`config.mk`:
```
export PLATFORM = ihp-sg13g2
export DESIGN_NAME = uart_tx_fifo_drain_flat
export DESIGN_NICKNAME = d
export VERILOG_FILES = /design/src/rtl/uart_pkg.sv /design/src/rtl/uart_tx_fifo_drain_if.sv /design/src/rtl/baud_counter.sv /design/src/rtl/uart_tx_fifo_drain.sv /design/src/flat_wrapper.sv
export SDC_FILE = /design/constraint.sdc
export NUM_CORES = 1
export LEC_CHECK = 0
export BUFFER_PORTS_ARGS = -buffer_cell sg13g2_buf_2
export CAP_MARGIN = 30
export CORE_MARGIN = 18
export CORE_UTILIZATION = 45
export CTS_BUF_LIST = sg13g2_buf_16
export DETAILED_ROUTE_END_ITERATION = 10
export HOLD_SLACK_MARGIN = 0.06
export SYNTH_ARGS = -nofsm -noshare
export SYNTH_HDL_FRONTEND = slang
export SYNTH_SLANG_ARGS = --single-unit
```
`constraint.sdc`:
```
create_clock -name clk -period 1.9 [get_ports clk]
set_input_delay 0.285 -clock clk [delete_from_list [all_inputs] [get_ports clk]]
set_output_delay 0.285 -clock clk [all_outputs]
set_load 0.02 [all_outputs]
```
`src/rtl/uart_pkg.sv`:
```
// ============================================================================
// Module : uart_pkg
// Brief  : Shared UART types, constants and baud helper for the TX/RX blocks.
// Rev    : 1.0
// ============================================================================
`default_nettype none

package uart_pkg;

    localparam int UART_DATA_BITS = 8;

    typedef enum logic [2:0] {
        ST_IDLE  = 3'd0,
        ST_FETCH = 3'd1,
        ST_START = 3'd2,
        ST_DATA  = 3'd3,
        ST_STOP  = 3'd4
    } uart_state_e;

    function automatic int symbol_edge_time(input int clock_freq, input int baud_rate);
        return clock_freq / baud_rate;
    endfunction

endpackage

`default_nettype wire

```
`src/rtl/uart_tx_fifo_drain_if.sv`:
```
// ============================================================================
// Module : uart_tx_fifo_drain_if
// Brief  : Byte FIFO read port between the TX FIFO and the UART drain.
// Rev    : 1.0
// ============================================================================
`default_nettype none

interface uart_tx_fifo_drain_if;
    import uart_pkg::*;

    logic                      fifo_empty;
    logic [UART_DATA_BITS-1:0] fifo_dout;
    logic                      fifo_rd_en;

    // master issues pops, slave is the FIFO itself
    modport master (input fifo_empty, input fifo_dout, output fifo_rd_en);
    modport slave  (output fifo_empty, output fifo_dout, input fifo_rd_en);

endinterface

`default_nettype wire

```
`src/rtl/baud_counter.sv`:
```
// ============================================================================
// Module : baud_counter
// Brief  : Per-symbol cycle counter; pulses o_bit_done on the last cycle of a bit.
// Rev    : 1.0
// ============================================================================
`default_nettype none

module baud_counter #(
    parameter int SYMBOL_EDGE_TIME = 10,
    parameter int COUNT_WIDTH      = 4
) (
    input  wire logic clk,
    input  wire logic rst,
    input  wire logic i_clear,
    input  wire logic i_run,
    output logic      o_bit_done
);

    localparam logic [COUNT_WIDTH-1:0] c_last = COUNT_WIDTH'(SYMBOL_EDGE_TIME - 1);

    logic [COUNT_WIDTH-1:0] r_count;
    logic                   w_at_last;

    assign w_at_last  = (r_count == c_last);
    assign o_bit_done = i_run && w_at_last;

    // Only ever returns to zero through an explicit clear, never by overflow.
    always_ff @(posedge clk) begin
        if (rst || i_clear) begin
            r_count <= '0;
        end else if (i_run) begin
            r_count <= w_at_last ? '0 : r_count + 1'b1;
        end
    end

    a_symbol_time_min: assert property (@(posedge clk) SYMBOL_EDGE_TIME >= 2);

endmodule

`default_nettype wire

```
`src/rtl/uart_tx_fifo_drain.sv`:
```
// ============================================================================
// Module : uart_tx_fifo_drain
// Brief  : Pops bytes from the TX FIFO and sends each as an 8N1 UART frame.
// Rev    : 1.0
// ============================================================================
`default_nettype none

module uart_tx_fifo_drain
    import uart_pkg::*;
#(
    parameter int CLOCK_FREQ = 125_000_000,
    parameter int BAUD_RATE  = 115_200
) (
    input  wire logic              clk,
    input  wire logic              rst,
    input  wire logic              enable,
    uart_tx_fifo_drain_if.master   fifo,
    output logic                   serial_out,
    output logic                   busy
);

    localparam int SYMBOL_EDGE_TIME    = symbol_edge_time(CLOCK_FREQ, BAUD_RATE);
    localparam int CLOCK_COUNTER_WIDTH = (SYMBOL_EDGE_TIME > 1) ? $clog2(SYMBOL_EDGE_TIME) : 1;
    localparam int BIT_IDX_WIDTH       = $clog2(UART_DATA_BITS);
    localparam logic [BIT_IDX_WIDTH-1:0] c_last_bit = BIT_IDX_WIDTH'(UART_DATA_BITS - 1);

    uart_state_e                r_state;
    uart_state_e                w_state_next;
    logic [UART_DATA_BITS-1:0]  r_shift;
    logic [UART_DATA_BITS-1:0]  w_shift_next;
    logic [BIT_IDX_WIDTH-1:0]   r_bit_idx;
    logic [BIT_IDX_WIDTH-1:0]   w_bit_idx_next;
    logic                       r_serial;
    logic                       w_serial_next;
    logic                       w_rd_en;
    logic                       w_cnt_clear;
    logic                       w_cnt_run;
    logic                       w_bit_done;

    baud_counter #(
        .SYMBOL_EDGE_TIME (SYMBOL_EDGE_TIME),
        .COUNT_WIDTH      (CLOCK_COUNTER_WIDTH)
    ) u_baud_counter (
        .clk        (clk),
        .rst        (rst),
        .i_clear    (w_cnt_clear),
        .i_run      (w_cnt_run),
        .o_bit_done (w_bit_done)
    );

    always_ff @(posedge clk) begin
        if (rst) begin
            r_state   <= ST_IDLE;
            r_shift   <= '0;
            r_bit_idx <= '0;
            r_serial  <= 1'b1;
        end else begin
            r_state   <= w_state_next;
            r_shift   <= w_shift_next;
            r_bit_idx <= w_bit_idx_next;
            r_serial  <= w_serial_next;
        end
    end

    always_comb begin
        w_state_next   = r_state;
        w_shift_next   = r_shift;
        w_bit_idx_next = r_bit_idx;
        w_rd_en        = 1'b0;
        w_cnt_clear    = 1'b0;
        w_cnt_run      = 1'b0;
        case (r_state)
            ST_IDLE: begin
                w_cnt_clear = 1'b1;
                if (!rst && enable && !fifo.fifo_empty) begin
                    w_rd_en      = 1'b1;
                    w_state_next = ST_FETCH;
                end
            end
            ST_FETCH: begin
                // FIFO read data is valid the cycle after the pop strobe.
                w_cnt_clear  = 1'b1;
                w_shift_next = fifo.fifo_dout;
                w_state_next = ST_START;
            end
            ST_START: begin
                w_cnt_run = 1'b1;
                if (w_bit_done) begin
                    w_bit_idx_next = '0;
                    w_state_next   = ST_DATA;
                end
            end
            ST_DATA: begin
                w_cnt_run = 1'b1;
                if (w_bit_done) begin
                    w_shift_next   = r_shift >> 1;
                    w_bit_idx_next = r_bit_idx + 1'b1;
                    if (r_bit_idx == c_last_bit) begin
                        w_state_next = ST_STOP;
                    end
                end
            end
            ST_STOP: begin
                w_cnt_run = 1'b1;
                if (w_bit_done) begin
                    w_state_next = ST_IDLE;
                end
            end
            default: begin
                w_state_next = ST_IDLE;
            end
        endcase
    end

    // Line level is decided from the upcoming state so the registered pin lines up with it.
    always_comb begin
        w_serial_next = 1'b1;
        case (w_state_next)
            ST_START: w_serial_next = 1'b0;
            ST_DATA:  w_serial_next = w_shift_next[0];
            default:  w_serial_next = 1'b1;
        endcase
    end

    assign fifo.fifo_rd_en = w_rd_en;
    assign serial_out      = r_serial;
    assign busy            = (r_state != ST_IDLE);

endmodule

`default_nettype wire

```
`src/flat_wrapper.sv`:
```
// flat-port wrapper written by rule: the top's interface ports become plain ports
module uart_tx_fifo_drain_flat import uart_pkg::*;
#(
    parameter int CLOCK_FREQ = 125_000_000,
    parameter int BAUD_RATE  = 115_200
)
  (clk, rst, enable, serial_out, busy, fifo_fifo_empty, fifo_fifo_dout, fifo_fifo_rd_en);
  uart_tx_fifo_drain_if fifo_i ();
  input  wire logic clk;
  input  wire logic rst;
  input  wire logic enable;
  output logic serial_out;
  output logic busy;
  input wire logic [$bits(fifo_i.fifo_empty)-1:0] fifo_fifo_empty;
  input wire logic [$bits(fifo_i.fifo_dout)-1:0] fifo_fifo_dout;
  output wire logic [$bits(fifo_i.fifo_rd_en)-1:0] fifo_fifo_rd_en;
  assign fifo_i.fifo_empty = fifo_fifo_empty;
  assign fifo_i.fifo_dout = fifo_fifo_dout;
  assign fifo_fifo_rd_en = fifo_i.fifo_rd_en;
  uart_tx_fifo_drain #(.CLOCK_FREQ(CLOCK_FREQ), .BAUD_RATE(BAUD_RATE)) u_core (.clk(clk), .rst(rst), .enable(enable), .fifo(fifo_i), .serial_out(serial_out), .busy(busy));
endmodule
```
==> flow_summary.yaml, run 1 <==
critical_path:
  critPathSlowestCell: "nor4_2"
  crit_path_frequent_cell: "nor4_2"
  crit_required_ns: 1.90
  critPathArrivalTime_ns: 1.41
  startpoint_type: "flip-flop"
  cp_max_fo: 8
  critical_path.cell_chain: "nor4_2, nand3_1, nor4_2, nand3b_1, a21oi_1"
  cpPeakStageDelay_ns: 0.42
  cp-end-kind: "flip-flop"
  worstSetupPathType: "flip-flop to flip-flop"
detailed_routing:
  routedWlPerCell_um: 20.0
  ant_nets: 0
  num_vias: 1194
  vias_per_cell: 5.80
  route.detailed.drc: 0
  wl_mm: 4.13
  initialDrtViolationCount: 68
  first_pass_iters: 4
placed_design:
  dpl.hpwl_mm: 3.19
  place_area_um2: 2860
  preCtsSetupSlack_ns: 0.537
  portBuffers: 14
  globalplace.congestion: 0.436
clock_tree:
  cts-resized-gates: 0
  clk_path_buf_depth: 2
  htreeDepth: 2
  numCtsBuffers: 5
  clkSlewWorstSetupHoldPaths_ns: 0.02
  numClockSinks: 26
  postCtsSetupRepairBufs: 0
  clock_latency_ns: 0.13
  root_buffer: "buf_16"
  cts_tree: "done"
  ctsHoldBuffers: 0
synth:
  synth-seq-cells: 26
  syn_area_per_cell_um2: 16.1
  synth.distinct_cells: 27
  synth_area_leaders: "dfrbpq_1 (49%), a21oi_1 (6.3%), xor2_1 (5.6%), nor2_1 (4.8%), nand3_1 (3.9%)"
  synth_top_area_cell: "dfrbpq_1"
  yosysSeqAreaShare: 0.495
  netlist_area_um2: 2570
  syn_inst: 160
  ys_warn_count: 1
  yosysTopAreaCellShare: 0.495
finish:
  design_area_um2: 3100
  nets: 218
  final_core_util: 0.573
  diodes: 0
  fillers: 315
  synthToLayoutAreaGrowth_pct: 20.5
  layout-drive-gt1-share: 0.102
  layout_common_cells: "dfrbpq_1 (26), tiehi (26), a21oi_1 (18)"
power:
  ir_drop_mv: 3.82
  leakage_nw: 155
  pwr_density_cell_nw_per_um2: 432
timing:
  slew_violations: 0
  worst_slew_pin_slew_ns: 0.463
  rsz0062_at_grt: "false"
  hold_violations: 0
  maxSlewHeadroom: 0.816
  finalSetupViolCount: 0
  skew_ns: 0.00167
  setup_tns_ns: 0
  clock.fmax_mhz: 711
  setup_ws_ns: 0.493
  period_needed_ns: 1.41
  drv_fanout: 0
  fin_crit_sh: 0.740
grt:
  grt_max_degree: 9
  grt_pass1_vias: 1235
  grt_overflow_total: 0
  grt_pass1_wl_mm: 7.00
  grt.total_usage: 0.0493
  grt_antenna_before_repair: 0
floorplanning:
  io_pins: 15
  tap_cells: 0
  start_util: 0.476
  dieArea_um2: 12500
  die_x_um: 112
  core_um2: 5410
  rows: 19
  die_height_um: 112
run_status:
  run_status: "completed"
run:
  max_cap_violations: 0
min_path:
  min_path_type: "flip-flop to flip-flop"
[where the power goes]
| part | internal [W] | switching (W) |
|---|---|---|
| combinational | 0.0000170 | 0.0000285 |
| clock | 0.000386 | 0.000157 |
| sequential | 0.000749 | 0.00000359 |
[area by class of cell]
type	count	area (um2)	area share
Sequential cell	26	1270	0.411
Multi-Input combinational cell	114	1160	0.373
Clock buffer	5	227	0.0731
Tie cell	26	189	0.0608
Timing Repair Buffer	22	185	0.0596
Inverter	11	59.9	0.0193
Clock inverter	2	10.9	0.00351
[state kept, by name, summed over array words and instances (netlist names)]
register and flops:
u_core.r_shift 8, u_core.serial_out 1, u_core.r_state 3, u_core.u_baud_counter.r_count 11
u_core.r_bit_idx 3
[critical path: cells and delay by family, from the launching register on]
family / cells / cell delay (ns)
flops: 1 / 0.21
simple gates: 4 / 0.96
compound gates: 1 / 0.11
[synth_stat cells]
master    instances
a21o_1            2
a21oi_1          18
a221oi_1          2
a22oi_1           6
and2_1            4
and3_1            2
and4_1            3
buf_1             4
buf_2             2
buf_4             2
dfrbpq_1         26
inv_1            11
nand2_1           3
nand2b_1          3
nand3_1          11
nand3b_1          1
nand4_1           9
nor2_1           17
nor2b_1           5
nor3_1            3
nor4_1            1
nor4_2            2
o21ai_1          10
or2_1             1
tiehi             1
xnor2_1           1
xor2_1           10
[cell families (layout without fill, tap and decap cells)]
logic type | after synthesis | after routing | synth area share
and+or+nand+nor | 65 | 65 | 0.242
AOI/OAI and AO/OA | 38 | 38 | 0.145
DFF | 26 | 26 | 0.495
buffers and inverters | 19 | 40 | 0.0529
xor gates and xnor gates | 11 | 11 | 0.0620
other | 1 | 26 | 0.00282
[layer usage]
metal | wire [um] | vias up | track usage | share of wire
Metal1 | - | 652 | - | -
Metal2 | 2170 | 522 | 0.122 | 0.53
Metal3 | 1900 | 18 | 0.0800 | 0.46
Metal5 | 4 | - | 0 | 0.00097
Metal4 | 48 | 2 | 0 | 0.012
[metrics by stage]
step	hold WS [ns]	cells	power [W]
5_1_grt	0.319	206	0.00138
3_3_place_gp	0.298	199	0.000801
6_report	0.308	206	0.00134
3_5_place_dp	0.306	199	0.000802
4_1_cts	0.305	206	0.00135
2_1_floorplan	0.284	185	0.000785
[worst paths after layout]
path | slack, ns | cells after the start | startpoint | end
worst max-delay path | 0.49 | 5 | u_core.u_baud_counter.r_count[6] | u_core.r_bit_idx[1]
worst min-delay path | 0.31 | 2 | u_core.r_shift[7] | u_core.r_shift[7]
worst max register to register | 0.49 | 5 | u_core.u_baud_counter.r_count[6] | u_core.r_bit_idx[1]
worst min register to register | 0.31 | 2 | u_core.r_shift[7] | u_core.r_shift[7]
No activity file was read; power rests on OpenSTA's default activity.
==> run 2: changes to the inputs <==
--- a/config.mk
+++ b/config.mk
@@ -12,6 +12,7 @@
 export CTS_BUF_LIST = sg13g2_buf_16
 export DETAILED_ROUTE_END_ITERATION = 10
 export HOLD_SLACK_MARGIN = 0.06
+export PLACE_DENSITY = 0.67
 export SYNTH_ARGS = -nofsm -noshare
 export SYNTH_HDL_FRONTEND = slang
 export SYNTH_SLANG_ARGS = --single-unit
==> constraint.sdc (replaced) <==
create_clock -name clk -period 1.2 [get_ports clk]
set_input_delay 0.18 -clock clk [delete_from_list [all_inputs] [get_ports clk]]
set_output_delay 0.18 -clock clk [all_outputs]
set_load 0.02 [all_outputs]
==> flow_summary.yaml, run 2 (synthesis gave the netlist of run 1 again) <==
timing:
  maxSlewHeadroom: 0.925
  hold_violations: 0
  skew_ns: 0.00259
  rsz0062_at_grt: "true"
  period_needed_ns: 1.11
  holdWs_ns: 0.196
  worst_slew_pin_slew_ns: 0.187
  drv_fanout: 0
  fin_crit_sh: 0.929
  setup_tns_ns: 0
  finalSetupViolCount: 0
  slew_violations: 0
  clock.fmax_mhz: 897
clock_tree:
  numCtsBuffers: 5
  htreeDepth: 2
  numClockSinks: 26
  cts_tree: "done"
  root_buffer: "buf_16"
  clkSlewWorstSetupHoldPaths_ns: 0.02
  clk_path_buf_depth: 2
  clock_latency_ns: 0.14
grt:
  grt_max_degree: 8
  globalRoute.busiestLayer: "Metal2"
  use_metal3: 0.0835
  grt_pass1_vias: 1219
  grt.total_usage: 0.0528
  grtUsagemetal2: 0.134
  grt_overflow_total: 0
  grt_use_metal4: 0
  grt_pass1_wl_mm: 7.20
  grt_antenna_before_repair: 0
floorplanning:
  tap_cells: 0
  core_um2: 5410
  dieArea_um2: 12500
  die_height_um: 112
  io_pins: 15
  die_x_um: 112
  rows: 19
  start_util: 0.476
power:
  p_sw_frac: 0.143
  pwr-share-comb: 0.036
  power_frac_seq: 0.559
  p_sw_w: 0.000306
  p_total_w: 0.00213
  ir_drop_mv: 6.32
  pwr_density_cell_nw_per_um2: 654
  clock_power_share: 0.406
  leakage_nw: 150
  p_int_w: 0.00183
critical_path:
  worstSetupPathType: "flip-flop to flip-flop"
  cp-end-kind: "flip-flop"
  crit_required_ns: 1.21
  startpoint_type: "flip-flop"
  critPathArrivalTime_ns: 1.13
  cp_max_fo: 7
detailed_routing:
  metal3WireLength_mm: 1.95
  routedWlPerCell_um: 19.6
  ant_nets: 0
  wl_mm: 4.40
  vias_per_cell: 5.61
  first_pass_iters: 4
  dr_wl_metal4_um: 186
  route.detailed.drc: 0
  initialDrtViolationCount: 65
  num_vias: 1262
  wl_metal2_mm: 2.27
finish:
  largestRegisters: "u_core.u_baud_counter.r_count (11), u_core.r_shift (8)"
  diodes: 0
  top_register: "u_core.u_baud_counter.r_count"
  design_area_um2: 3260
  nets: 237
  synthToLayoutAreaGrowth_pct: 26.6
  layout-drive-gt1-share: 0.124
  largest_reg_flops: 11
  layout_common_cells: "dfrbpq_1 (26), tiehi (26), buf_1 (25)"
placed_design:
  portBuffers: 14
  place_area_um2: 2950
  dpl.hpwl_mm: 3.42
  globalplace.congestion: 0.496
min_path:
  min_path_type: "input pin to flip-flop"
run:
  max_cap_violations: 0
run_status:
  run_status: "completed"
==> run 2: changes by cell type in the layout (fill, tap and decap cells not counted), sizes merged <==
cell / before / now
buf: 27 / 46
==> run 2: final cells by class <==
type / instances / area, um2
clock buffers: 5 / 227
clock inverters: 2 / 10.9
fillers: 291 / 2150
inverters: 11 / 59.9
multi-input cells: 114 / 1170
flip-flops and latches: 26 / 1270
tie cells: 26 / 189
repair buffers: 41 / 327
==> run 2: metal layers <==
| metal | vias to the layer above | share of wire |
|---|---|---|
| Metal1 | 693 | - |
| Metal2 | 528 | 0.52 |
| Metal3 | 41 | 0.44 |
| Metal4 | 0 | 0.042 |
| Metal5 | - | 0 |
==> run 2: what timing repair did <==
item / CTS / global route
setup buffers: 0 / 8
resized for setup: 0 / 5
endpoints found under the setup margin: 0 / 16
hold buffers: 0 / 0
==> run 2: final timing paths <==
path	depth (start not counted)	slack [ns]	start	endpoint
max	5	0.09	u_core.u_baud_counter.r_count[5]	u_core.serial_out
min reg2reg	2	0.31	u_core.r_shift[7]	u_core.r_shift[7]
max reg2reg	5	0.09	u_core.u_baud_counter.r_count[5]	u_core.serial_out
min	2	0.20	rst	u_core.r_state[0]
==> run 2: critical path: stages, from the launching register on <==
cell and delay, ns:
dfrbpq_1 0.20, and4_2 0.23, and4_2 0.22, a221oi_1 0.10
a221oi_1 0.16, o21ai_1 0.09
==> run 2: power groups by stage <==
| stage | logic (W) | registers [W] | clock network [W] |
|---|---|---|---|
| after global routing | 0.0000853 | 0.00119 | 0.000916 |
| final | 0.0000758 | 0.00119 | 0.000866 |
| after CTS | 0.0000741 | 0.00119 | 0.000879 |
| after detailed placement | 0.0000737 | 0.00120 | 0 |
| after floorplan | 0.0000441 | 0.00120 | 0 |
| after global placement | 0.0000715 | 0.00120 | 0 |
==> run 2: per-stage QoR <==
| stage | util | setup slack [ns] | instances |
|---|---|---|---|
| floorplan | - | 0.102 | 185 |
| global placement | 0.545 | 0.0611 | 210 |
| detailed placement | 0.545 | 0.00937 | 210 |
| CTS | 0.589 | 0.00128 | 217 |
| global route | 0.602 | -0.00282 | 225 |
| finish | 0.602 | 0.0853 | 225 |
